[src/rtl/v_pkg.sv]
// Shared types for the order-list engine: table field widths plus the snapshot reader's
// beat format, default buffer depth and FSM state encoding.
package v_pkg;

  typedef logic [7:0]  id_t;
  typedef logic [3:0]  level_t;
  typedef logic [15:0] key_t;
  typedef logic [15:0] size_t;
  typedef logic [4:0]  listsize_t;

  typedef struct packed {
    id_t    prod_id;
    level_t level;
    key_t   key;
    size_t  size;
    logic   empty;
    logic   last;
  } snap_entry_t;

  localparam int SNAP_FIFO_N = 4;

  typedef enum logic [1:0] {
    IDLE,
    ISSUE,
    DRAIN
  } snp_state_t;

endpackage

[src/rtl/v_snap_fifo.sv]
// First-word-fall-through buffer of snapshot beats with an occupancy count.
// Storage is not reset; the output fields are forced to zero whenever nothing is valid.
module v_snap_fifo
  import v_pkg::*;
#(
  parameter int DEPTH = SNAP_FIFO_N
) (
  input  logic                         clk,
  input  logic                         rst_n,
  input  logic                         push_i,
  input  snap_entry_t                  data_i,
  input  logic                         pop_i,
  output snap_entry_t                  data_o,
  output logic                         vld_o,
  output logic [$clog2(DEPTH+1)-1:0]   count_o
);

  localparam int CW = $clog2(DEPTH + 1);
  localparam int PW = (DEPTH > 1) ? $clog2(DEPTH) : 1;

  snap_entry_t   mem_q [DEPTH];
  logic [PW-1:0] wr_q, wr_d;
  logic [PW-1:0] rd_q, rd_d;
  logic [CW-1:0] count_q, count_d;
  logic          do_push, do_pop;

  function automatic logic [PW-1:0] ptr_inc(input logic [PW-1:0] p);
    return (p == PW'(DEPTH - 1)) ? '0 : p + 1'b1;
  endfunction

  always_comb begin
    do_push = push_i && (count_q != CW'(DEPTH));
    do_pop  = pop_i && (count_q != '0);
    wr_d    = do_push ? ptr_inc(wr_q) : wr_q;
    rd_d    = do_pop ? ptr_inc(rd_q) : rd_q;
    count_d = count_q + CW'(do_push) - CW'(do_pop);
  end

  always_ff @(posedge clk or negedge rst_n) begin
    if (!rst_n) begin
      wr_q    <= '0;
      rd_q    <= '0;
      count_q <= '0;
    end else begin
      wr_q    <= wr_d;
      rd_q    <= rd_d;
      count_q <= count_d;
    end
  end

  always_ff @(posedge clk) begin
    if (do_push) mem_q[wr_q] <= data_i;
  end

  assign vld_o   = (count_q != '0);
  assign data_o  = vld_o ? mem_q[rd_q] : '0;
  assign count_o = count_q;

endmodule

[src/rtl/v_snap.sv]
// Snapshot reader: walks one product's list level by level over the engine query bus,
// buffers the in-order responses and streams them out with valid/ready.
module v_snap
  import v_pkg::*;
#(
  parameter int FIFO_N = SNAP_FIFO_N
) (
  input  logic      clk,
  input  logic      rst_n,
  input  logic      i_req_vld,
  output logic      o_req_rdy,
  input  id_t       i_req_prod_id,
  input  level_t    i_req_max_level,
  output logic      o_lut_vld_r,
  output id_t       o_lut_prod_id_r,
  output level_t    o_lut_level_r,
  input  logic      i_lut_vld_r,
  input  key_t      i_lut_key,
  input  size_t     i_lut_size,
  input  logic      i_lut_error,
  input  listsize_t i_lut_listsize,
  input  logic      i_eng_busy_r,
  output logic      o_snp_vld,
  input  logic      i_snp_rdy,
  output id_t       o_snp_prod_id,
  output level_t    o_snp_level,
  output key_t      o_snp_key,
  output size_t     o_snp_size,
  output logic      o_snp_empty,
  output logic      o_snp_last,
  output logic      o_busy
);

  localparam int CW  = $clog2(FIFO_N + 1);
  localparam int LW  = $bits(level_t);
  localparam int ILW = LW + 1;

  snp_state_t     state_q, state_d;
  id_t            prod_q, prod_d;
  level_t         max_q, max_d;
  logic [ILW-1:0] issue_lvl_q, issue_lvl_d;
  logic [ILW-1:0] rsp_lvl_q, rsp_lvl_d;
  logic           stop_q, stop_d;
  logic [CW-1:0]  outst_q, outst_d;
  logic           last_popped_q, last_popped_d;
  logic           lut_vld_q;
  id_t            lut_prod_q;
  level_t         lut_level_q;

  logic [CW-1:0]  fifo_count;
  snap_entry_t    push_entry, head;
  logic           credit_ok, issue, rsp_take, push, pop, rsp_last;

  // Every query holds a buffer slot from its issue decision until its beat is popped.
  always_comb begin
    credit_ok = ({1'b0, outst_q} + {1'b0, fifo_count}) < (CW + 1)'(FIFO_N);
    issue     = (state_q == ISSUE) && !i_eng_busy_r && !stop_q &&
                (issue_lvl_q <= {1'b0, max_q}) && credit_ok;
    rsp_take  = i_lut_vld_r && (outst_q != '0);
    push      = rsp_take && !stop_q;
    rsp_last  = i_lut_error || (rsp_lvl_q == {1'b0, max_q}) ||
                ((32'(rsp_lvl_q) + 32'd1) == 32'(i_lut_listsize));
    pop       = o_snp_vld && i_snp_rdy;

    push_entry         = '0;
    push_entry.prod_id = prod_q;
    push_entry.level   = rsp_lvl_q[LW-1:0];
    push_entry.key     = i_lut_error ? '0 : i_lut_key;
    push_entry.size    = i_lut_error ? '0 : i_lut_size;
    push_entry.empty   = i_lut_error;
    push_entry.last    = rsp_last;
  end

  always_comb begin
    state_d       = state_q;
    prod_d        = prod_q;
    max_d         = max_q;
    issue_lvl_d   = issue ? issue_lvl_q + 1'b1 : issue_lvl_q;
    rsp_lvl_d     = rsp_take ? rsp_lvl_q + 1'b1 : rsp_lvl_q;
    stop_d        = stop_q || (push && rsp_last);
    outst_d       = outst_q + CW'(issue) - CW'(rsp_take);
    last_popped_d = last_popped_q || (pop && head.last);

    unique case (state_q)
      IDLE: begin
        if (i_req_vld) begin
          prod_d        = i_req_prod_id;
          max_d         = i_req_max_level;
          issue_lvl_d   = '0;
          rsp_lvl_d     = '0;
          stop_d        = 1'b0;
          last_popped_d = 1'b0;
          state_d       = ISSUE;
        end
      end
      ISSUE: begin
        if (stop_q || (issue_lvl_q > {1'b0, max_q})) state_d = DRAIN;
      end
      DRAIN: begin
        if ((outst_q == '0) && (fifo_count == '0) && last_popped_q) state_d = IDLE;
      end
      default: state_d = IDLE;
    endcase
  end

  always_ff @(posedge clk or negedge rst_n) begin
    if (!rst_n) begin
      state_q       <= IDLE;
      prod_q        <= '0;
      max_q         <= '0;
      issue_lvl_q   <= '0;
      rsp_lvl_q     <= '0;
      stop_q        <= 1'b0;
      outst_q       <= '0;
      last_popped_q <= 1'b0;
      lut_vld_q     <= 1'b0;
      lut_prod_q    <= '0;
      lut_level_q   <= '0;
    end else begin
      state_q       <= state_d;
      prod_q        <= prod_d;
      max_q         <= max_d;
      issue_lvl_q   <= issue_lvl_d;
      rsp_lvl_q     <= rsp_lvl_d;
      stop_q        <= stop_d;
      outst_q       <= outst_d;
      last_popped_q <= last_popped_d;
      lut_vld_q     <= issue;
      if (issue) begin
        lut_prod_q  <= prod_q;
        lut_level_q <= issue_lvl_q[LW-1:0];
      end
    end
  end

  v_snap_fifo #(
    .DEPTH (FIFO_N)
  ) u_fifo (
    .clk     (clk),
    .rst_n   (rst_n),
    .push_i  (push),
    .data_i  (push_entry),
    .pop_i   (pop),
    .data_o  (head),
    .vld_o   (o_snp_vld),
    .count_o (fifo_count)
  );

  assign o_req_rdy       = (state_q == IDLE);
  assign o_busy          = (state_q != IDLE);
  assign o_lut_vld_r     = lut_vld_q;
  assign o_lut_prod_id_r = lut_prod_q;
  assign o_lut_level_r   = lut_level_q;
  assign o_snp_prod_id   = head.prod_id;
  assign o_snp_level     = head.level;
  assign o_snp_key       = head.key;
  assign o_snp_size      = head.size;
  assign o_snp_empty     = head.empty;
  assign o_snp_last      = head.last;

endmodule

[config.mk]
export PLATFORM = asap7
export DESIGN_NAME = v_snap
export DESIGN_NICKNAME = d
export VERILOG_FILES = /design/src/rtl/v_pkg.sv /design/src/rtl/v_snap_fifo.sv /design/src/rtl/v_snap.sv
export SDC_FILE = /design/constraint.sdc
export NUM_CORES = 1
export LEC_CHECK = 0
export BUFFER_PORTS_ARGS = -buffer_cell BUFx3_ASAP7_75t_R
export CAP_MARGIN = 0
export CORE_MARGIN = 1
export CORE_UTILIZATION = 65
export CORNER = BC
export CTS_BUF_LIST = BUFx8_ASAP7_75t_R BUFx16f_ASAP7_75t_R
export DETAILED_ROUTE_END_ITERATION = 8
export PLACE_DENSITY = 0.88
export SKIP_CTS_REPAIR_TIMING = 1
export SYNTH_ARGS = -nofsm -noshare
export SYNTH_HDL_FRONTEND = slang
export SYNTH_HIERARCHICAL = 1
export SYNTH_MINIMUM_KEEP_SIZE = 0
export SYNTH_SLANG_ARGS = --single-unit
export TNS_END_PERCENT = 30
[constraint.sdc]
# times in ps, capacitances in fF
create_clock -name clk -period 670 [get_ports clk]
set_clock_uncertainty 10 [all_clocks]
set_input_delay 33.5 -clock clk [delete_from_list [all_inputs] [get_ports clk]]
set_output_delay 33.5 -clock clk [all_outputs]
set_load 1 [all_outputs]
[asap7_excerpts/config.mk]
# Some lines of asap7/config.mk
# A value set with ?= is a default, which the design's own settings replace.
export DONT_USE_CELLS          = *x1p*_ASAP7* *xp*_ASAP7*
export DONT_USE_CELLS          += SDF* ICG*
export MIN_ROUTING_LAYER       ?= M2
export MIN_CLK_ROUTING_LAYER   ?= M4
export MAX_ROUTING_LAYER       ?= M7
[asap7_excerpts/tech.lef]
# Some lines of asap7/lef/asap7_tech_1x_201209.lef
LAYER M2
  TYPE ROUTING ;
  DIRECTION HORIZONTAL ;
  WIDTH 0.018 ;
  PITCH 0.045 0.036 ;
END M2
LAYER M3
  TYPE ROUTING ;
  DIRECTION VERTICAL ;
  PITCH 0.036 ;
  WIDTH 0.018 ;
END M3
LAYER M4
  TYPE ROUTING ;
  DIRECTION HORIZONTAL ;
  PITCH 0.048 ;
  WIDTH 0.024 ;
END M4
LAYER M5
  TYPE ROUTING ;
  DIRECTION VERTICAL ;
  PITCH 0.048 ;
  WIDTH 0.024 ;
END M5
LAYER M6
  TYPE ROUTING ;
  DIRECTION HORIZONTAL ;
  PITCH 0.064 ;
  WIDTH 0.032 ;
END M6
LAYER M7
  TYPE ROUTING ;
  DIRECTION VERTICAL ;
  PITCH 0.064 ;
  WIDTH 0.032 ;
  TYPE ROUTING ;
  DIRECTION VERTICAL ;
END M7
# Some lines of asap7/lef/asap7sc7p5t_28_R_1x_220121a.lef
SITE asap7sc7p5t
  CLASS CORE ;
  SIZE 0.054 BY 0.270 ;
END asap7sc7p5t
[asap7_excerpts/setRC.tcl]
# Some lines of asap7/setRC.tcl
# kohm/um and fF/um, for estimates until the routed wires are extracted.
set_layer_rc -layer M2 -resistance 4.62311E-02 -capacitance 1.84542E-01
set_layer_rc -layer M3 -resistance 3.63251E-02 -capacitance 1.53955E-01
set_layer_rc -layer M4 -resistance 2.03083E-02 -capacitance 1.89434E-01
set_layer_rc -layer M5 -resistance 1.93005E-02 -capacitance 1.71593E-01
set_layer_rc -layer M6 -resistance 1.18619E-02 -capacitance 1.76146E-01
set_layer_rc -layer M7 -resistance 1.25311E-02 -capacitance 1.47030E-01
set_wire_rc -signal -resistance 3.23151E-02 -capacitance 1.73323E-01
set_wire_rc -clock -resistance 5.13971E-02 -capacitance 1.44549E-01
[asap7_excerpts/cells.lib]
/* Excerpt of the cell library that the flow read, with its values unchanged. It holds, for a
   selection of cell families, the type with the most total area after synthesis (run 1). Some cells
   of the worst setup path after layout (run 1) are included. Delay tables are given for some arcs
   of that path, cut to the rows and columns near its slews and loads. Of an arc's conditions, only
   those that set its delay on the path are kept. Further tables are examples, with their first few
   index points only. All files have the units and conditions of the first. Everything else is left
   out. */
/* asap7/lib/NLDM/asap7sc7p5t_AO_RVT_FF_nldm_211120.lib.gz */
library (asap7sc7p5t_AO_RVT_FF_nldm_211120) {
  delay_model : table_lookup;
  capacitive_load_unit (1,ff);
  leakage_power_unit : "1pW";
  time_unit : "1ps";
  voltage_unit : "1V";
  nom_temperature : 0;
  nom_voltage : 0.77;
  operating_conditions (PVT_0P77V_0C) {
    process : 1;
    temperature : 0;
    voltage : 0.77;
  }
  power_lut_template (power_template_7x7_x1) {
    variable_1 : input_transition_time;
    variable_2 : total_output_net_capacitance;
  }
  cell (AO21x2_ASAP7_75t_R) {
    area : 0.10206;
    leakage_power () {
      value : 117.924;
    }
    pin (Y) {
      direction : output;
      function : "(A1 * A2) + (B)";
      internal_power () {
        related_pin : "B";
        when : "(!A1 * !A2)";
        rise_power (power_template_7x7_x1) {
          index_1 ("5, 10, 20");
          index_2 ("1.44, 2.88, 5.76");
          values ( \
            "0.21697, 0.227833, 0.23929", \
            "0.205978, 0.214328, 0.227358", \
            "0.207713, 0.210507, 0.224177" \
          );
        }
      }
    }
    pin (A1) {
      direction : input;
      capacitance : 0.619635;
    }
    pin (A2) {
      direction : input;
      capacitance : 0.635558;
    }
    pin (B) {
      direction : input;
      capacitance : 0.635811;
    }
  }
}
/* asap7/lib/NLDM/asap7sc7p5t_INVBUF_RVT_FF_nldm_220122.lib.gz */
library (asap7sc7p5t_INVBUF_RVT_FF_nldm_211120) {
  lu_table_template (delay_template_7x7_x1) {
    variable_1 : input_net_transition;
    variable_2 : total_output_net_capacitance;
  }
  cell (BUFx3_ASAP7_75t_R) {
    area : 0.08748;
    pin (Y) {
      direction : output;
      function : "A";
      timing () {
        related_pin : "A";
        timing_sense : positive_unate;
        timing_type : combinational;
        cell_fall (delay_template_7x7_x1) {
          index_1 ("10, 20, 40");
          index_2 ("1.44, 2.88, 5.76");
          values ( \
            "13.7892, 15.4008, 18.1104", \
            "16.8735, 18.4813, 21.196", \
            "21.4569, 23.1935, 26.0286" \
          );
        }
      }
    }
    pin (A) {
      direction : input;
      capacitance : 0.693513;
    }
  }
  cell (INVx1_ASAP7_75t_R) {
    area : 0.04374;
    pin (Y) {
      direction : output;
      function : "!A";
      timing () {
        related_pin : "A";
        timing_sense : negative_unate;
        timing_type : combinational;
        cell_fall (delay_template_7x7_x1) {
          index_1 ("160, 320");
          index_2 ("11.52, 23.04, 46.08");
          values ( \
            "69.4384, 104.651, 159.314", \
            "90.5531, 137.12, 207.424" \
          );
        }
      }
    }
    pin (A) {
      direction : input;
      capacitance : 0.683716;
    }
  }
}
/* asap7/lib/NLDM/asap7sc7p5t_OA_RVT_FF_nldm_211120.lib.gz */
library (asap7sc7p5t_OA_RVT_FF_nldm_211120) {
  lu_table_template (delay_template_7x7_x1) {
    variable_1 : input_net_transition;
    variable_2 : total_output_net_capacitance;
  }
  cell (OA211x2_ASAP7_75t_R) {
    area : 0.11664;
    leakage_power () {
      value : 109.87;
    }
    pin (Y) {
      direction : output;
      function : "(A1 * B * C) + (A2 * B * C)";
      timing () {
        related_pin : "C";
        timing_sense : positive_unate;
        timing_type : combinational;
        when : "(A1 * A2 * B)";
        cell_fall (delay_template_7x7_x1) {
          index_1 ("160, 320");
          index_2 ("1.44, 2.88");
          values ( \
            "68.6112, 72.0345", \
            "94.7547, 98.6063" \
          );
        }
      }
    }
    pin (A1) {
      direction : input;
      capacitance : 0.541166;
    }
    pin (A2) {
      direction : input;
      capacitance : 0.570419;
    }
    pin (B) {
      direction : input;
      capacitance : 0.437017;
    }
    pin (C) {
      direction : input;
      capacitance : 0.447261;
    }
  }
  cell (OA21x2_ASAP7_75t_R) {
    area : 0.10206;
    pin (Y) {
      direction : output;
      function : "(A1 * B) + (A2 * B)";
      timing () {
        related_pin : "A1";
        timing_sense : positive_unate;
        timing_type : combinational;
        cell_fall (delay_template_7x7_x1) {
          index_1 ("10, 20");
          index_2 ("1.44, 2.88");
          values ( \
            "18.0556, 20.5361", \
            "20.2547, 22.7275" \
          );
        }
      }
    }
    pin (A1) {
      direction : input;
      capacitance : 0.618357;
    }
    pin (A2) {
      direction : input;
      capacitance : 0.64849;
    }
    pin (B) {
      direction : input;
      capacitance : 0.636321;
    }
  }
}
/* asap7/lib/NLDM/asap7sc7p5t_SIMPLE_RVT_FF_nldm_211120.lib.gz */
library (asap7sc7p5t_SIMPLE_RVT_FF_nldm_250407) {
  cell (NAND2x1_ASAP7_75t_R) {
    area : 0.08748;
    cell_leakage_power : 73.0228;
    leakage_power () {
      value : 73.0228;
    }
    pin (Y) {
      direction : output;
      function : "(!A) + (!B)";
    }
    pin (A) {
      direction : input;
      capacitance : 1.07898;
    }
    pin (B) {
      direction : input;
      capacitance : 1.08055;
    }
  }
}
/* asap7/lib/NLDM/asap7sc7p5t_SEQ_RVT_FF_nldm_220123.lib */
library (asap7sc7p5t_SEQ_RVT_FF_nldm_220123) {
  lu_table_template (delay_template_7x7) {
    variable_1 : input_net_transition;
    variable_2 : total_output_net_capacitance;
  }
  power_lut_template (passive_power_template_7x1) {
    variable_1 : input_transition_time;
  }
  cell (DFFASRHQNx1_ASAP7_75t_R) {
    area : 0.37908;
    pin (QN) {
      direction : output;
      function : "IQN";
      timing () {
        related_pin : "CLK";
        timing_sense : non_unate;
        timing_type : rising_edge;
        cell_rise (delay_template_7x7) {
          index_1 ("5, 10, 20");
          index_2 ("23.04, 46.08");
          values ( \
            "103.23, 163.707", \
            "104.727, 165.441", \
            "107.432, 168.159" \
          );
        }
      }
    }
    pin (CLK) {
      direction : input;
      capacitance : 0.503152;
    }
    pin (D) {
      direction : input;
      capacitance : 0.623429;
    }
    pin (RESETN) {
      direction : input;
      capacitance : 0.802909;
    }
    pin (SETN) {
      direction : input;
      capacitance : 1.16446;
    }
    ff (IQN,IQNN) {
      clear : "!SETN";
      clocked_on : "CLK";
      next_state : "!D";
      preset : "!RESETN";
    }
  }
  cell (DFFHQNx1_ASAP7_75t_R) {
    area : 0.2916;
    leakage_power () {
      value : 150.698;
    }
    pin (QN) {
      direction : output;
      function : "IQN";
    }
    pin (CLK) {
      direction : input;
      capacitance : 0.52201;
      internal_power () {
        when : "(!D * !QN)";
        fall_power (passive_power_template_7x1) {
          index_1 ("5, 10");
          values ( \
            "0.729938, 0.724046" \
          );
        }
      }
    }
    pin (D) {
      direction : input;
      capacitance : 0.62135;
    }
    ff (IQN,IQNN) {
      clocked_on : "CLK";
      next_state : "!D";
    }
  }
}
=== The excerpt's cells in the synthesized netlist (run 1) ===
{| class="wikitable"
|+ Cells by type
! cell type !! number !! area (um2)
|-
| DFFHQNx1 || 184 || 53.654
|-
| DFFASRHQNx1 || 49 || 18.575
|-
| AO21x2 || 148 || 15.105
|-
| OA211x2 || 102 || 11.897
|-
| NAND2x1 || 102 || 8.923
|-
| OA21x2 || 65 || 6.634
|-
| INVx1 || 148 || 6.474
|-
| BUFx3 || 10 || 0.875
|-
| other types (34) || 466 || 48.318
|-
| all cells || 1,274 || 170.455
|}

=== Slew, load and delay along the final worst setup path (run 1) ===
Extracted parasitics: loads include the wires, and delays are computed at the effective capacitance, not at the whole load.

* Path type: register -> output
* Launch clock arrival: 61.5 ps

{| class="wikitable"
|+ Arcs
! cell type !! arc !! edges !! wire delay to the input (ps) !! slew at the input (ps) !! load (fF) !! arc delay (ps)
|-
| DFFASRHQNx1 || CLK to QN || rise to rise || 0.0 || 12.1 || 35.68 || 135.9
|-
| INVx1 || A to Y || rise to fall || 3.3 || 229.9 || 32.42 || 141.2
|-
| OA211x2 || C to Y || fall to fall || 3.2 || 210.7 || 0.72 || 75.1
|-
| OA21x2 || A1 to Y || fall to fall || 0.1 || 15.1 || 2.25 || 20.4
|-
| BUFx3 || A to Y || fall to fall || 0.4 || 11.1 || 1.15 || 13.8
|}

* Arrival: 454.9 ps
* Required time: 626.5 ps
* Path slack: 171.6 ps

==> impl_metrics.json, run 1 <==
{
  "power_density_mw_per_mm2": 16100,
  "async_flop_share_pct": 21.0,
  "overflow": 0,
  "status": "finished, final reports clean",
  "cp-start-kind": "flop",
  "synthCells": 1274,
  "portBuffers": 117,
  "die_x_um": 18.2,
  "die_area_um2": 331,
  "seq_area_frac_synth_pct": 42.4,
  "final_max_slew_viol_count": 0,
  "crit_arrival_ps": 455,
  "dr.pass1.iters": 4,
  "grt_pass1_vias": 10300,
  "leakagePower_nw": 111,
  "cap_violations": 0,
  "io_pins": 118,
  "fin_crit_ps": 498,
  "htree_levels": 1,
  "routedWlPerCell_um": 1.99,
  "num-fill-cells": 1238,
  "cts_made_buffers": 26,
  "peakVddDrop_v": 0.00779,
  "cts_sinks": 233,
  "yosys_most_used_dff": "DFFHQNx1",
  "yosysWarningCount": 33,
  "wl_mm": 3.15,
  "timing_hold_violations_final": 0,
  "timing.final.crit_share_pct": 74.4,
  "synth_area_um2": 170,
  "total_power_w": 0.00301,
  "cts_buffer_depth": 3,
  "ys_types": 42,
  "timing.hold.ws_ps": 2.04,
  "grt_max_degree": 157,
  "path_max_fanout": 48,
  "layout_common_cells": "184 x DFFHQNx1, 159 x INVx1, 148 x AO21x2",
  "setup_viol": 0,
  "syn-mean-instance-area_um2": 0.134,
  "grt_pass1_wl_mm": 4.86,
  "syn_to_final_growth_pct": 9.67,
  "required_ps": 627,
  "place_ws_ps": 241,
  "dp_hpwl_mm": 1.91,
  "worstHoldPathType": "input port to flop",
  "layout.nets": 1505,
  "setup_ws_ps": 172,
  "core_area_um2": 257,
  "placementRows": 59,
  "root_buffer": "BUFx8",
  "critPathKind": "flop to output port",
  "fp.dieH_um": 18.2,
  "gp_congestion": 0.544,
  "tightest_slew_ps": 235,
  "rsz0062_at_grt": "false",
  "antenna_cells": 0,
  "max_freq_ghz": 2.01,
  "drt_iter0_markers": 244,
  "drcViolationCount": 0,
  "cts_tree": "built",
  "mostFrequentLayoutCell": "DFFHQNx1",
  "vias": 11300,
  "clk_latency_ps": 62,
  "grt_usage_pct": 11.0,
  "ys_ff_latch": 233,
  "cp-end-kind": "output port",
  "clk_pin_slew_worst_paths_ps": 13,
  "start_util_pct": 66.3,
  "drive_above_1_share_pct": 45.7,
  "slew_headroom_pct": 26.5,
  "ant_nets": 0,
  "setup_tns_ps": 0,
  "routed_via_density": 7.14
}
logic make-up after synthesis:
family	after synthesis	share of synthesized area [%]
adders and majority gates	3	0.316
AOI/OAI and AO/OA	436	27.3
DFF	233	42.4
and+or+nand+nor	339	17.7
xor gates and xnor gates	17	1.61
other	2	0.0513
buffers and inverters	244	10.6
worst paths after layout:
kind / startpoint / end / slack (ps) / cells past startpoint
hold / removal: i_lut_size[4] / u_fifo/mem_q[1][6] / 2 / 4
hold reg to reg: issue_lvl_q[4] / issue_lvl_q[4] / 30 / 1
min in group asynchronous: rst_n / o_lut_level_r[2] / 11 / 3
max in group asynchronous: rst_n / o_lut_prod_id_r[7] / 600 / 3
setup reg to reg: u_fifo/rd_q[1] / last_popped_q / 246 / 5
setup / recovery: u_fifo/rd_q[1] / o_snp_last / 172 / 4
flip-flops by register name, summed over array words and instances, names as in the netlist, 2 cells and up:
register / count
o_lut_prod_id_r: 8
o_lut_level_r: 4
outst_q: 3
u_fifo/wr_q: 2
state_q: 2
prod_q: 8
u_fifo/rd_q: 2
u_fifo/count_o: 3
rsp_lvl_q: 5
issue_lvl_q: 5
max_q: 4
u_fifo/mem_q: 184
cell usage after synthesis, drive strengths merged (2+ instances only):
cell type  number  share of area, %
XNOR2          12               1.1
OR3            13              0.67
OR2             6              0.31
AND5            4              0.27
FA              2              0.24
AND2           94               4.9
DFFHQN        184                31
DFFASRHQN      49                11
NOR2           99               5.1
OR4             2              0.12
TIEHI           2             0.051
INV           151               3.9
BUF            93               6.7
XOR2            5              0.47
OA211         102               7.0
AOI211          2              0.21
AOI21          50               3.4
NAND2         105               5.5
OAI21           3              0.21
OA21           65               3.9
AO22            2              0.16
AO21          207                12
OR5             3              0.21
AND3           12              0.62
critical path, cell delays in order (launching register included):
cell and delay (ps):
DFFASRHQNx1 136, INVx1 141, OA211x2 75, OA21x2 20, BUFx3 14
layer usage:
layer  part of all wire, %  up-vias  routed length (um)  track usage [%]
M7                       0        -                   0                0
M6                       0        0                   0                0
M5                     2.8        0                  87             2.14
M4                      11       96                 331             2.34
M3                      50      720                1570             23.0
M2                      37     6001                1160             26.1
M1                       -     4482                   -                -
power breakdown:
group	internal (W)	switching, W	total, W
logic	0.000856	0.000639	0.00150
clock network	0.000220	0.000186	0.000406
registers	0.000918	0.000195	0.00111
cell type report:
class	instances	area, um^2	area share [%]
clock buffer	31	5.57	2.98
multi-input combinational	795	80.1	42.8
sequential	233	72.2	38.6
clock inverter	15	0.729	0.390
tap	118	3.44	1.84
inverter	151	6.65	3.56
tie	49	2.14	1.15
timing repair buffer	191	16.1	8.63
through the flow:
| stage | cells | instance area [um^2] | utilization [%] |
|---|---|---|---|
| floorplan | 1321 | 173 | - |
| global placement | 1469 | 176 | 68.3 |
| detailed placement | 1469 | 176 | 68.3 |
| CTS | 1515 | 182 | 70.8 |
| global route | 1583 | 187 | 72.7 |
| finish | 1583 | 187 | 72.7 |
Power figures use the tool's default switching activity.
==> run 2, diff against run 1 <==
CORE_UTILIZATION = 60   (was 65)
PLACE_DENSITY = 0.82   (was 0.88)
clock period = 510 ps   (was 670 ps; I/O delays follow)
==> run 2 against run 1 <==
Against the previous run:
- largest power group unchanged
- clock-buffer cell count increased by 3
- worst hold slack got worse by 0.14 ps
- largest cell class unchanged
- core utilization decreased by 4.7 points
- critical path depth increased by 4
==> impl_metrics.json, run 2 (synthesis results as in run 1) <==
{
  "crit_arrival_ps": 406,
  "root_buffer": "BUFx8",
  "max_freq_ghz": 2.77,
  "wl_mm": 3.24,
  "drive_above_1_share_pct": 47.8,
  "layout_common_cells": "184 x DFFHQNx1, 156 x INVx1, 148 x AO21x2",
  "routed_via_density": 7.04,
  "dr.pass1.iters": 4,
  "peakVddDrop_v": 0.00621,
  "cap_violations": 0,
  "core_area_um2": 281,
  "routedWlPerCell_um": 1.97,
  "htree_levels": 1,
  "final_cell_count_no_fill": 1643,
  "setup_tns_ps": 0,
  "place_inst": 1478,
  "required_ps": 555,
  "slew_headroom_pct": 33.3,
  "timing.final.crit_share_pct": 70.9,
  "mostFrequentLayoutCell": "DFFHQNx1",
  "drcViolationCount": 0,
  "cts_tree": "built",
  "cp-start-kind": "flop",
  "clk_pin_slew_worst_paths_ps": 12,
  "grt_max_degree": 66,
  "leakagePower_nw": 114,
  "cts_sinks": 233,
  "layout.nets": 1556,
  "grt_pass1_vias": 10400,
  "largest_reg_flops": 184,
  "cts_buffer_depth": 3,
  "cts_made_buffers": 27,
  "critPathKind": "flop to flop",
  "clk_latency_ps": 64,
  "portBuffers": 117,
  "final_max_slew_viol_count": 0,
  "num-fill-cells": 1420,
  "power_density_mw_per_mm2": 20900,
  "gp_congestion": 0.534,
  "rsz0062_at_grt": "false",
  "placementRows": 62,
  "grt_usage_pct": 10.4,
  "antenna_cells": 0,
  "grt_pass1_wl_mm": 5.00,
  "syn_to_final_growth_pct": 12.1,
  "fin_crit_ps": 361,
  "die_x_um": 18.9,
  "overflow": 0,
  "vias": 11600,
  "fp.dieH_um": 18.9,
  "timing_hold_violations_final": 0,
  "die_area_um2": 356,
  "worstHoldPathType": "input port to flop",
  "dp_hpwl_mm": 1.95,
  "status": "finished, final reports clean",
  "io_pins": 118,
  "cp-end-kind": "flop",
  "tightest_slew_ps": 213,
  "path_max_fanout": 56,
  "ant_nets": 0,
  "start_util_pct": 60.6,
  "setup_viol": 0,
  "top_register": "u_fifo/mem_q",
  "drt_iter0_markers": 271
}
## run 2: routing by layer
metal	wire, um	up-vias	track usage (%)	part of all wire [%]
M3	1630	658	22.0	50
M5	89	0	2.01	2.7
M4	299	100	2.52	9.2
M2	1220	6224	23.7	38
M6	0	0	0	0
M7	0	-	0	0
M1	-	4587	-	-
## run 2: critical path, cell delays in order, from the launching register on
cell         delay [ps]
DFFASRHQNx1          52
INVx1                15
OR3x1                30
AND3x1               30
AND2x2               22
OA211x2              63
BUFx6f               44
NOR2x1               17
AO21x2               16
## run 2: final timing paths
path,cells after the start,startpoint,endpoint,slack [ps]
min,4,i_lut_vld_r,rsp_lvl_q[2],2
max reg2reg,8,outst_q[1],u_fifo/mem_q[0][6],149
max in group asynchronous,3,rst_n,prod_q[1],453
min in group asynchronous,3,rst_n,o_lut_level_r[0],3
max,8,outst_q[1],u_fifo/mem_q[0][6],149
min reg2reg,1,issue_lvl_q[4],issue_lvl_q[4],28
## run 2: area by class of cell
type	instances	area, um^2	share of cell area, %
well taps	124	3.62	1.89
inverters	151	6.65	3.48
multi-input cells	795	80.1	41.9
clock buffers	34	5.95	3.11
tie cells	49	2.14	1.12
repair buffers	241	19.6	10.3
flip-flops and latches	233	72.2	37.8
clock inverters	16	0.846	0.442
## run 2: power breakdown
part / internal (W) / switching, W / total, W
Clock: 0.000308 / 0.000252 / 0.000560
Sequential: 0.00121 / 0.000230 / 0.00144
Combinational: 0.00112 / 0.000875 / 0.00200
## run 2: through the flow
| step | area, um^2 | util [%] | hold WS [ps] | worst slack, ps | power [W] |
|---|---|---|---|---|---|
| 2_1_floorplan | 173 | - | -1.40 | 221 | 0.00312 |
| 3_3_place_gp | 176 | 62.6 | 27.1 | 173 | 0.00338 |
| 3_5_place_dp | 176 | 62.6 | 27.5 | 172 | 0.00341 |
| 4_1_cts | 183 | 65.0 | -37.5 | 172 | 0.00396 |
| 5_1_grt | 191 | 68.0 | 0.708 | 149 | 0.00412 |
| 6_report | 191 | 68.0 | 1.90 | 149 | 0.00399 |
==> run 3, diff against run 2 <==
ABC_AREA = 1   (was unset)
clock period = 360 ps   (was 510 ps; I/O delays follow)
==> run 3 against run 2 <==
Against the previous run:
- final area is 0.61% lower
- cell count decreased by 2.4%
- critical endpoint is now o_snp_size[1]
- combinational power rose by 25%
- sequential power up 47%
- synthesized cell count shrank 4.9%
- sequential share of layout area up 0.23 points
- area after synthesis is 4.0% lower
- die area decreased by 3.6%
- setup slack lost 100 ps
- via count fell by 3.9%
- global-route usage down 0.31 points
- critical path type is now flop to output port
- largest cell class unchanged
- highest routed layer unchanged
==> impl_metrics.json, run 3 <==
{
  "rr_worst_depth": 8,
  "crit_arrival_ps": 286,
  "status": "finished, final reports clean",
  "max_freq_ghz": 3.18,
  "place_inst": 1429,
  "required_ps": 332,
  "leakagePower_nw": 105,
  "layout.nets": 1521,
  "grt_usage_pct": 10.1,
  "setup_viol": 0,
  "antenna_cells": 0,
  "slew_headroom_pct": 44.6,
  "final-seq-area_um2": 72.2,
  "synth_top_cell_by_area": "DFFHQNx1",
  "num-fill-cells": 1322,
  "syn-mean-instance-area_um2": 0.135,
  "mostFrequentLayoutCell": "NAND2x1",
  "placementRows": 60,
  "async_flop_share_pct": 21.0,
  "rsz0062_at_grt": "false",
  "cp-start-kind": "flop",
  "cts_tree": "built",
  "synth_top_area_share_pct": 32.8,
  "cp-end-kind": "output port",
  "core_area_um2": 267,
  "final_cell_count_no_fill": 1603,
  "drive_above_1_share_pct": 24.5,
  "fp.dieH_um": 18.5,
  "vias": 11100,
  "setup_tns_ps": 0,
  "timing_hold_violations_final": 0,
  "cap_violations": 0,
  "synthCells": 1212,
  "rr_startpoint": "outst_q[1]",
  "drcViolationCount": 0,
  "top_register": "u_fifo/mem_q",
  "yosys_most_used_dff": "DFFHQNx1",
  "cts_made_buffers": 27,
  "portBuffers": 117,
  "dr.pass1.iters": 4,
  "routed_via_density": 6.93,
  "clk_latency_ps": 62,
  "critPathKind": "flop to output port",
  "power_density_mw_per_mm2": 28100,
  "tightest_slew_ps": 177,
  "gp_congestion": 0.529,
  "fin_crit_ps": 314,
  "routedWlPerCell_um": 1.89,
  "path_max_fanout": 46,
  "timing.final.crit_share_pct": 87.3,
  "largest_reg_flops": 184,
  "multi_input_area_um2": 80.0,
  "ys_top_cells_by_count": "206 x NAND2x1, 202 x AO21x1, 193 x OAI21x1",
  "clk_pin_slew_worst_paths_ps": 12,
  "die_area_um2": 343,
  "peakVddDrop_v": 0.0111,
  "synth.area.top_cells": "DFFHQNx1 33%, OAI21x1 14%, DFFASRHQNx1 11%",
  "htree_levels": 1,
  "die_x_um": 18.5,
  "overflow": 0,
  "ant_nets": 0,
  "rr_endpoint": "u_fifo/mem_q[3][24]",
  "ys_types": 36,
  "ys_ff_latch": 233,
  "total_power_w": 0.00534,
  "grt_pass1_vias": 9912,
  "worstHoldPathType": "input port to async pin",
  "seq_area_frac_synth_pct": 44.1,
  "grt_max_degree": 95,
  "ff2ff_setup_slack_ps": 77,
  "grt_pass1_wl_mm": 4.66,
  "root_buffer": "BUFx8",
  "cts_sinks": 233,
  "yosysWarningCount": 33,
  "start_util_pct": 61.4,
  "synthMostInstantiatedCell": "NAND2x1",
  "wl_mm": 3.04,
  "dp_hpwl_mm": 1.92,
  "io_pins": 118,
  "drt_iter0_markers": 170,
  "layout_common_cells": "206 x NAND2x1, 202 x AO21x1, 193 x OAI21x1",
  "cts_buffer_depth": 3,
  "final_max_slew_viol_count": 0,
  "synth_area_um2": 164,
  "syn_to_final_growth_pct": 16.0
}
run 3: layout make-up:
type / instances / area share [%]
Clock buffer: 30 / 2.76
Clock inverter: 19 / 0.491
Inverter: 91 / 2.19
Multi-Input combinational cell: 798 / 42.1
Sequential cell: 233 / 38.0
Tap cell: 120 / 1.84
Tie cell: 49 / 1.13
Timing Repair Buffer: 263 / 11.4
run 3: how the worst max path moves through the flow:
stage,startpoint,end,cells past startpoint
5_1_grt,u_fifo/count_o[1],o_snp_key[3],5
3_5_place_dp,outst_q[1],u_fifo/mem_q[0][24],8
2_1_floorplan,u_fifo/count_o[1],u_fifo/count_o[2],10
3_3_place_gp,outst_q[1],u_fifo/mem_q[0][27],8
6_report,u_fifo/count_o[1],o_snp_size[1],5
4_1_cts,u_fifo/count_o[1],o_snp_size[1],5
run 3: cell families after synthesis:
logic type	count (synthesis)	synth area share, %
simple gates	306	16.8
other cells	2	0.0534
fa+ha+maj	3	0.330
buf+inv	179	7.11
flops	233	44.1
compound gates	472	29.9
xor+xnor	17	1.68
run 3: per-layer routing:
| metal | GRT usage (%) | vias up | wire (um) |
|---|---|---|---|
| M1 | - | 4409 | - |
| M2 | 22.5 | 6062 | 1090 |
| M3 | 21.5 | 547 | 1570 |
| M4 | 2.86 | 95 | 282 |
| M5 | 1.98 | 0 | 87 |
| M6 | 0 | 0 | 0 |
| M7 | 0 | - | 0 |
run 3: where the power goes:
| part | leakage [nW] | switching [W] | internal (W) | total [W] |
|---|---|---|---|---|
| Clock | 4.99 | 0.000346 | 0.000388 | 0.000734 |
| Sequential | 34.6 | 0.000372 | 0.00175 | 0.00212 |
| Combinational | 65.3 | 0.00123 | 0.00126 | 0.00249 |
| Total | 105 | 0.00195 | 0.00339 | 0.00534 |
run 3: worst max-delay path, stage by stage, from the launching register on:
cell and delay (ps):
DFFASRHQNx1 56, NAND2x1 30, NOR2x2 11, BUFx3 54, AOI21x1 32, BUFx3 19
run 3: through the flow:
stage	utilization, %	area, um^2	setup WS [ps]	hold slack [ps]
floorplan	-	166	83.4	-8.90
global placement	65.5	175	90.4	21.9
detailed placement	65.5	175	87.8	22.1
CTS	67.8	181	45.8	-45.9
global route	71.2	190	38.3	3.89
finish	71.2	190	45.5	4.69
